`src/rtl/uart_tx_parity.sv`:
```
// rtl/uart_tx_parity.sv - UART transmitter: start, 8 data bits LSB first, optional even parity, stop.
// Define UART_TX_PARITY_EN for 8E1 framing; leave it undefined for 8N1.
module uart_tx_parity #(
  parameter int CLKS_PER_BIT = 16,
  parameter int CNT_W        = 8
) (
  input  logic       clk,
  input  logic       reset,
  input  logic       tx_en,
  input  logic       tx_wr,
  input  logic [7:0] tx_data,
  output logic       tx_busy,
  output logic       tx_done,
  output logic       txd
);

  typedef enum logic [2:0] {
    S_IDLE,
    S_START,
    S_DATA,
`ifdef UART_TX_PARITY_EN
    S_PARITY,
`endif
    S_STOP
  } state_t;

  localparam logic [CNT_W-1:0] CNT_LAST = CNT_W'(CLKS_PER_BIT - 1);

  state_t           state_q, state_d;
  logic [CNT_W-1:0] cnt_q, cnt_d;
  logic [2:0]       bit_idx_q, bit_idx_d;
  logic [7:0]       shift_q, shift_d;
  logic             txd_q, txd_d;
  logic             busy_q, busy_d;
  logic             done_q, done_d;
  logic             bit_end;
`ifdef UART_TX_PARITY_EN
  logic             parity_q, parity_d;
`endif

  always_ff @(posedge clk or posedge reset) begin
    if (reset) begin
      state_q   <= S_IDLE;
      cnt_q     <= '0;
      bit_idx_q <= '0;
      shift_q   <= '0;
      txd_q     <= 1'b1;
      busy_q    <= 1'b0;
      done_q    <= 1'b0;
`ifdef UART_TX_PARITY_EN
      parity_q  <= 1'b0;
`endif
    end else begin
      state_q   <= state_d;
      cnt_q     <= cnt_d;
      bit_idx_q <= bit_idx_d;
      shift_q   <= shift_d;
      txd_q     <= txd_d;
      busy_q    <= busy_d;
      done_q    <= done_d;
`ifdef UART_TX_PARITY_EN
      parity_q  <= parity_d;
`endif
    end
  end

  always_comb begin
    state_d   = state_q;
    cnt_d     = cnt_q;
    bit_idx_d = bit_idx_q;
    shift_d   = shift_q;
`ifdef UART_TX_PARITY_EN
    parity_d  = parity_q;
`endif
    bit_end   = (cnt_q == CNT_LAST);

    // The bit timer only runs inside a frame and always wraps to 0 at a bit end.
    if (state_q != S_IDLE) begin
      cnt_d = bit_end ? '0 : cnt_q + 1'b1;
    end

    case (state_q)
      S_IDLE: begin
        if (tx_wr && tx_en) begin
          state_d  = S_START;
          cnt_d    = '0;
          shift_d  = tx_data;
`ifdef UART_TX_PARITY_EN
          parity_d = ^tx_data;
`endif
        end
      end
      S_START: begin
        if (bit_end) state_d = S_DATA;
      end
      S_DATA: begin
        if (bit_end) begin
          shift_d = {1'b0, shift_q[7:1]};
          if (bit_idx_q == 3'd7) begin
            bit_idx_d = 3'd0;
`ifdef UART_TX_PARITY_EN
            state_d   = S_PARITY;
`else
            state_d   = S_STOP;
`endif
          end else begin
            bit_idx_d = bit_idx_q + 3'd1;
          end
        end
      end
`ifdef UART_TX_PARITY_EN
      S_PARITY: begin
        if (bit_end) state_d = S_STOP;
      end
`endif
      S_STOP: begin
        if (bit_end) state_d = S_IDLE;
      end
      default: state_d = S_IDLE;
    endcase

    // Outputs are decoded from the next state so they land in flops, glitch-free.
    case (state_d)
      S_START:  txd_d = 1'b0;
      S_DATA:   txd_d = shift_d[0];
`ifdef UART_TX_PARITY_EN
      S_PARITY: txd_d = parity_d;
`endif
      default:  txd_d = 1'b1;
    endcase
    busy_d = (state_d != S_IDLE);
    done_d = (state_d == S_STOP) && (cnt_d == CNT_LAST);
  end

  assign txd     = txd_q;
  assign tx_busy = busy_q;
  assign tx_done = done_q;

endmodule

```
`config.mk`:
```
export PLATFORM = ihp-sg13g2
export DESIGN_NAME = uart_tx_parity
export DESIGN_NICKNAME = d
export VERILOG_FILES = /design/src/rtl/uart_tx_parity.sv
export SDC_FILE = /design/constraint.sdc
export NUM_CORES = 1
export LEC_CHECK = 0
export BUFFER_PORTS_ARGS = -buffer_cell sg13g2_buf_2
export CAP_MARGIN = 15
export CORE_MARGIN = 35
export CORE_UTILIZATION = 57
export DETAILED_ROUTE_END_ITERATION = 8
export PLACE_DENSITY = 0.85
export SYNTH_ARGS = -nofsm -noshare
export SYNTH_HDL_FRONTEND = slang
export SYNTH_SLANG_ARGS = --single-unit
export TNS_END_PERCENT = 1
```
`constraint.sdc`:
```
create_clock -name clk -period 1.3 [get_ports clk]
set_input_delay 0.065 -clock clk [delete_from_list [all_inputs] [get_ports clk]]
set_output_delay 0.065 -clock clk [all_outputs]
set_load 0.01 [all_outputs]
```
After elaboration in Yosys (flattened, before gate mapping)
Index checks and enable logic that the tools add are counted.
- add/subtract/negate cells: 2
- equality and inequality tests: 11
- multiplexer cells: 15
- reductions and logical operators: 8
- operators with widths (cell ; count):
    $mux 8 ; 6
    $mux 3 ; 6
    $eq 8x4->1 const B ; 2
    $pmux 8 s2 ; 1
    $eq 3x2->1 const B ; 4
    $pmux 3 s4 ; 1
    $add 8x1->8 const B ; 1
    $eq 3x1->1 const B ; 2
    $reduce_bool 3->1 ; 2
    $ne 2x2->1 const B ; 2
    $add 3x1->3 const B ; 1
    $eq 3x3->1 const B ; 1
    $logic_not 3->1 ; 1
    $reduce_and 3->1 ; 1
    $logic_and 1x1->1 ; 2
    $pmux 1 s2 ; 1
    $reduce_and 2->1 ; 1
    $reduce_bool 2->1 ; 1
- flip-flop bits (word level): 25

Logic depth before layout (Yosys ltp)
Gate-level depths: netlist of run 1.
- word-level depth: 7
- gate-level depth with buffers: 6
- mapped depth without buffers: 4

Worst setup path after synthesis of run 1
OpenSTA, ideal clock, no wires.
- path kind: flip-flop to flip-flop
- from: register cnt_q[1]
- to: register shift_q[0]
- setup time: 0.123 ns
- arrival: 0.928 ns
- setup slack: 0.249 ns
- cell stages (with the launch flop): 6
- path buffers: 2
- period minus slack after synthesis: 1.051 ns
- cell sequence: dfrbpq_1 > nand4_1 > buf_4 > nor4_2 > buf_8 > mux2_2
- longest elaborated chain between the ends: 3
- ends and longest elaborated chain (what ; line ; text):
    start: declaration ; 30 ; logic [CNT_W-1:0] cnt_q, cnt_d;
    start signal: assignment ; 55 ; cnt_q <= cnt_d;
    $eq 8x4->1 ; 75 ; bit_end = (cnt_q == CNT_LAST);
    $mux 8 ; 97 ; if (bit_end) begin
    $pmux 8 s2 ; 82 ; case (state_q)
    named net shift_d[0] ; 32 ; logic [7:0] shift_q, shift_d;
    end signal: assignment ; 57 ; shift_q <= shift_d;
    end: declaration ; 32 ;
The timed path passes the listed nets, and every way through them passes these cells. The select of a mux whose other input is x is not followed.
A chain may end at the register's enable or synchronous reset.

Final worst setup path of run 1
- from: register state_q[0]
- to: register shift_q[6]
- longest elaborated chain between the ends: 3
- elaborated cells on any way between the ends: 7
- ends and longest elaborated chain (what ; line ; text):
    start: declaration ; 29 ; state_t state_q, state_d;
    start signal: assignment ; 54 ; state_q <= state_d;
    $eq 3x2->1 / $logic_not 3->1 (equally long branches) ; 82 ;
    $ne 2x2->1 (no line) / $reduce_bool 2->1 (equally long branches) ; -- ;
    $reduce_and 3->1 (no line) ; -- ;
Several ways; a longest one is shown, not always the timed one.

==> impl_metrics.toml, run 1 <==
[global_routing]
grt_overflow = 0
antenna_found_initial = 0
grt.total_usage_pct = 3.16
grt_first_pass_wirelength_mm = 6.32
grt_pass1_vias = 1020
grt_max_degree = 9

[min_path]
hold_class = "input port to register"
min_from = "tx_data[7]"
min_path_cells = 3
min_to = "shift_q[7]"

[floorplanning]
dieArea_um2 = 17600
fp.dieW_um = 133
coreArea_um2 = 3540
die_h_um = 133
rows = 15
taps = 0
ios = 15
start_util_pct = 63.3

[placement]
dp_hpwl_mm = 3.08
finalWeightedCongestion = 0.477
io_buffers = 14
dpl_cell_area_um2 = 2350

[final_layout]
final_nets = 164
drive_gt1_share_pct = 18.0
diodes = 0
fillers = 170
multi_input_area_um2 = 894
regArea_um2 = 1180
areaGrowthSynthToFinish_pct = 6.89
fin_area_um2 = 2390

[logic_synthesis]
synth_cell_types = 30
syn_inst = 127
syn_area_per_cell_um2 = 17.6
synth_fp_nets = 139
ys_warn_count = 1
synth_area_um2 = 2240
ys_ff_latch = 24
yosysSeqAreaShare_pct = 52.5
synthFlopType = "dfrbpq_1"

[routing]
firstDrtPassIters = 4
wl_mm = 3.99
postRouteAntennaNets = 0
wl_metal4_um = 189
drcViolationCount = 0
drt_iter0_markers = 35
wl_metal2_mm = 2.14
vias = 1033
wl_per_cell_um = 26.6
wl_metal3_mm = 1.65
viasPerCell = 6.89

[worst_setup_path]
worst_setup_path_end_kind = "register"
critPathKind = "register to register"
r2r-start = "state_q[0]"
reg2reg_depth = 5
start_kind = "register"
r2r-end = "shift_q[6]"
critPathArrivalTime_ps = 1300
rrSetupSlack_ps = 70
cp_max_fo = 7
required_ps = 1380

[timing]
setup_viol = 0
rsz0062_at_grt = "false"
final_max_slew_viol_count = 0
fin_crit_sh_pct = 94.6
fanout_violations = 0
setup_tns_ps = 0
period_minus_slack_ps = 1230
finalHoldViolations = 0
fmax_mhz = 813
tightest_slew_ps = 303
skew_ps = 11.3
relSlewSlack_pct = 87.9

[pwr]
cellPowerDensity_nw_per_um2 = 964
p_leak_nw = 83.8
p_total_w = 0.00231
ir_worst_vdd_uv = 8220

[clock_network]
cts_tree = "built"
cts.repair.resized = 0
cts_setup_buffers = 0
clk_pin_slew_ps = 70
clockBufferDepth = 2
clockRootBuffer = "buf_2"
cts-buffers-inserted = 5
clk_latency_ps = 200
ctsHoldBuffers = 0
clkSinkCount = 24
cts_max_level = 2

[status]
status = "finished, final reports clean"

[flow_run]
maxCapViolCount = 0
report_power, final:
part           switching [W]  internal, W  total, W
registers           0.000189      0.00138   0.00157
logic               0.000278     0.000236  0.000514
clock network       0.000146    0.0000771  0.000224
cell usage after synthesis, types with 3 or more instances:
master    instances  share of area [%]
nand2b_1          3                1.2
nand3_1           4                1.6
dfrbpq_1         24                 53
o21ai_1          18                7.3
nand2_1           8                2.6
xnor2_1           3                1.9
a22oi_1           6                2.9
a21oi_1           4                1.6
a21o_1            5                2.8
nor2_1            8                2.6
nand4_1           4                1.9
nor4_1            4                1.9
inv_1            11                2.7
buf_8             3                3.2
and2_1            3                1.2
flip-flops by register name, indices dropped and copies added, names as in the netlist:
signal and count:
bit_idx_q 3, tx_busy 1, shift_q 8, cnt_q 8
txd 1, state_q 2, tx_done 1
cells in the final DEF (no fill, tap or decap), drive strengths merged:
master   n
a21o     5
a21oi    4
a221oi   1
a22oi    6
and2     3
and4     1
buf     29
dfrbpq  24
inv     11
mux2     3
nand2    9
nand2b   3
nand3    4
nand4    4
nor2     8
nor3     1
nor4     5
o21ai   18
or2      3
or3      2
or4      1
xnor2    3
xor2     2
metrics by stage:
stage | setup WS [ps] | util, % | hold slack [ps] | instances
floorplan | 249 | - | 161 | 127
global placement | 182 | 66.4 | 229 | 145
detailed placement | 113 | 66.4 | 245 | 145
CTS | 88.9 | 67.6 | 26.9 | 150
global route | 24.7 | 67.6 | 9.60 | 150
finish | 70.6 | 67.6 | 34.0 | 150
final cells by class:
type / instances / share of cell area (%)
inverters: 11 / 2.50
repair buffers: 24 / 9.10
multi-input cells: 86 / 37.4
flip-flops and latches: 24 / 49.1
clock buffers: 5 / 1.90
kinds of logic after synthesis:
kind of cell / synth area share [%]
multiplexers: 2.51
buffers and inverters: 7.54
AND/OR/NAND/NOR: 18.9
XOR/XNOR: 3.24
AO/OA/AOI/OAI: 15.3
flip-flops: 52.5
routing by layer:
layer	up-vias	GRT usage [%]	share of wire (%)
Metal3	41	4.84	41
Metal2	479	8.04	54
Metal5	-	0	0.43
Metal4	2	0.101	4.7
Metal1	511	-	-
critical path, cell delays in order, from the launching register on:
cell,delay [ps]
dfrbpq_1,250
or2_1,190
nor2_1,270
buf_1,210
a22oi_1,120
o21ai_1,60
worst max-delay path by stage:
stage	from	endpoint	slack (ps)
floorplan	cnt_q[1]	shift_q[0]	250
global placement	state_q[0]	shift_q[5]	180
detailed placement	state_q[0]	shift_q[6]	110
CTS	state_q[0]	shift_q[6]	90
global route	state_q[0]	shift_q[4]	20
finish	state_q[0]	shift_q[6]	70
(Power assumes the default switching activity.)
==> run 2: changes to the inputs <==
- ABC_AREA: not set -> 1
- CORE_UTILIZATION: 57 -> 56
- PLACE_DENSITY: 0.85 -> 0.84
==> impl_metrics.toml, run 2 <==
[floorplanning]
rows = 15
coreArea_um2 = 3540
dieArea_um2 = 17600
start_util_pct = 62.1
die_h_um = 133
fp.dieW_um = 133
ios = 15
taps = 0

[routing]
postRouteAntennaNets = 0
wl_metal3_mm = 1.44
drt_iter0_markers = 65
viasPerCell = 5.79
drcViolationCount = 0
vias = 978
wl_mm = 3.66
top_layer = "Metal4"
wl_metal2_mm = 2.08
wl_metal4_um = 145
firstDrtPassIters = 4
wl_per_cell_um = 21.7

[final_layout]
final_nets = 183
final_common_cell = "nand2_1"
drive_gt1_share_pct = 19.5
fillers = 180
regArea_um2 = 1180
layout_common_cells = "nand2_1, dfrbpq_1, buf_2"
areaGrowthSynthToFinish_pct = 8.84
largestRegisters = "cnt_q x8, shift_q x8, bit_idx_q x3"
fin_cells = 169
fin_area_um2 = 2390
multi_input_area_um2 = 904
diodes = 0

[logic_synthesis]
synth_fp_nets = 158
synth_area_leaders = "dfrbpq_1, nand2_1, nand3_1, nor2_1, inv_1"
synth_area_um2 = 2200
synth_commonest_cells = "nand2_1, dfrbpq_1, nand3_1"
synth_top_area_share_pct = 53.5
ys_ff_latch = 24
synthFlopType = "dfrbpq_1"
synth_cell_types = 22
synth_most_common_cell = "nand2_1"
ys_warn_count = 1
yosys.area.top_type = "dfrbpq_1"
syn_inst = 146
yosysSeqAreaShare_pct = 53.5
syn_area_per_cell_um2 = 15.0

[pwr]
seqPwrFrac_pct = 79.3
clkPwrFrac_pct = 18.6
netSwitchingFraction_pct = 13.3
p_leak_nw = 82.5
p_sw_w = 0.000159
pwr-share-comb_pct = 2.0
cellPowerDensity_nw_per_um2 = 498
internal-power_w = 0.00103
ir_worst_vdd_uv = 5460

[clock_network]
cts_setup_buffers = 0
clk_latency_ps = 200
cts-buffers-inserted = 5
clockRootBuffer = "buf_2"
cts.repair.resized = 0
clockBufferDepth = 2
cts_max_level = 2
clk_pin_slew_ps = 70
clkSinkCount = 24
cts_tree = "built"

[global_routing]
antenna_found_initial = 0
grt_first_pass_wirelength_mm = 5.88
grt.total_usage_pct = 2.98
grt_max_degree = 9
grt_pass1_vias = 977
grt_overflow = 0

[min_path]
hold_class = "input port to register"

[worst_setup_path]
cp_top_family = "simple AND/OR/NAND/NOR gates"
critPathArrivalTime_ps = 1290
required_ps = 1380
critPathMaxStageDelay_ps = 220
start_kind = "register"
slowest_stage = "dfrbpq_1"
worst_setup_path_end_kind = "register"
cp_max_fo = 8
critPathKind = "register to register"
crit_chain = "nor2_2, inv_2, nor2_2, buf_1, o21ai_1, nand2_1, nand2_2, inv_2, o21ai_1"
path_buf_inv = 3

[flow_run]
maxCapViolCount = 0

[placement]
post-place-cells = 164
dpl_cell_area_um2 = 2350
finalWeightedCongestion = 0.461
dp_hpwl_mm = 2.98
io_buffers = 14

[timing]
fanout_violations = 0
relSlewSlack_pct = 90.8
fin_crit_sh_pct = 92.9
skew_ps = 8.45
period_minus_slack_ps = 1210
tightest_slew_ps = 231
finalHoldViolations = 0
setup_viol = 0
final_max_slew_viol_count = 0
rsz0062_at_grt = "true"
fmax_mhz = 828

[status]
status = "finished, final reports clean"
==> run 2: cell types whose count changed after synthesis, moves of 4 or more <==
cell | before | now
nor2_2 | 0 | 4
nor2b_1 | 0 | 4
a22oi_1 | 6 | 0
nand2_1 | 8 | 46
nand3_1 | 4 | 17
nor4_1 | 4 | 0
a21o_1 | 5 | 0
o21ai_1 | 18 | 6
==> run 2: path summary, 6_finish.rpt <==
check                             start      endpoint  slack, ps  cells after the start
min in group asynchronous         reset       tx_done        150                      2
max in group asynchronous         reset      cnt_q[7]        840                      3
min reg2reg                bit_idx_q[2]  bit_idx_q[2]        290                      1
max reg2reg                  state_q[0]           txd         90                      9
max                          state_q[0]           txd         90                      9
min                          tx_data[7]    shift_q[7]         40                      3
==> run 2: final cells by class <==
class	instances	share of cell area (%)
Multi-Input combinational cell	104	37.8
Clock buffer	5	1.90
Sequential cell	24	49.2
Timing Repair Buffer	19	6.83
Inverter	17	4.32
==> run 2: cells by family after synthesis <==
kind of cell	share of synthesized area [%]
AOI/OAI and AO/OA	2.89
buffers and inverters	5.37
DFF	53.5
and+or+nand+nor	35.6
xor gates and xnor gates	2.64
==> run 2: stage by stage <==
stage	power, W	setup TNS (ps)	hold WS [ps]	util (%)	worst slack (ps)
4_1_cts	0.00120	0	33.2	67.6	101
2_1_floorplan	0.000971	0	175	-	311
3_3_place_gp	0.000986	0	250	66.3	211
6_report	0.00119	0	39.3	67.6	91.8
5_1_grt	0.00122	-6.54	16.2	67.6	-4.24
3_5_place_dp	0.000987	0	253	66.3	132
==> run 2: power by group through the flow <==
| stage | registers (W) | logic [W] | clock network [W] |
|---|---|---|---|
| 2_1_floorplan | 0.000962 | 0.00000909 | 0 |
| 3_5_place_dp | 0.000962 | 0.0000247 | 0 |
| 4_1_cts | 0.000945 | 0.0000248 | 0.000230 |
| 5_1_grt | 0.000943 | 0.0000261 | 0.000250 |
| 3_3_place_gp | 0.000962 | 0.0000246 | 0 |
| 6_report | 0.000945 | 0.0000241 | 0.000222 |
==> run 2: routing by layer <==
metal   vias to the layer above  track usage (%)
Metal5                        -                0
Metal4                        0                0
Metal3                       29             4.72
Metal2                      426             7.48
Metal1                      523                -
==> run 2: worst register-to-register path, delay by kind of cell (launching register included) <==
kind	cells	stage delay, ps
simple gates	4	400
flops	1	220
compound gates	2	140
buf+inv	3	330
==> run 2: repair_timing <==
action                                  CTS  global route
endpoints found under the setup margin    0             2
hold buffers                              0             0
hold endpoints to repair                  0             0
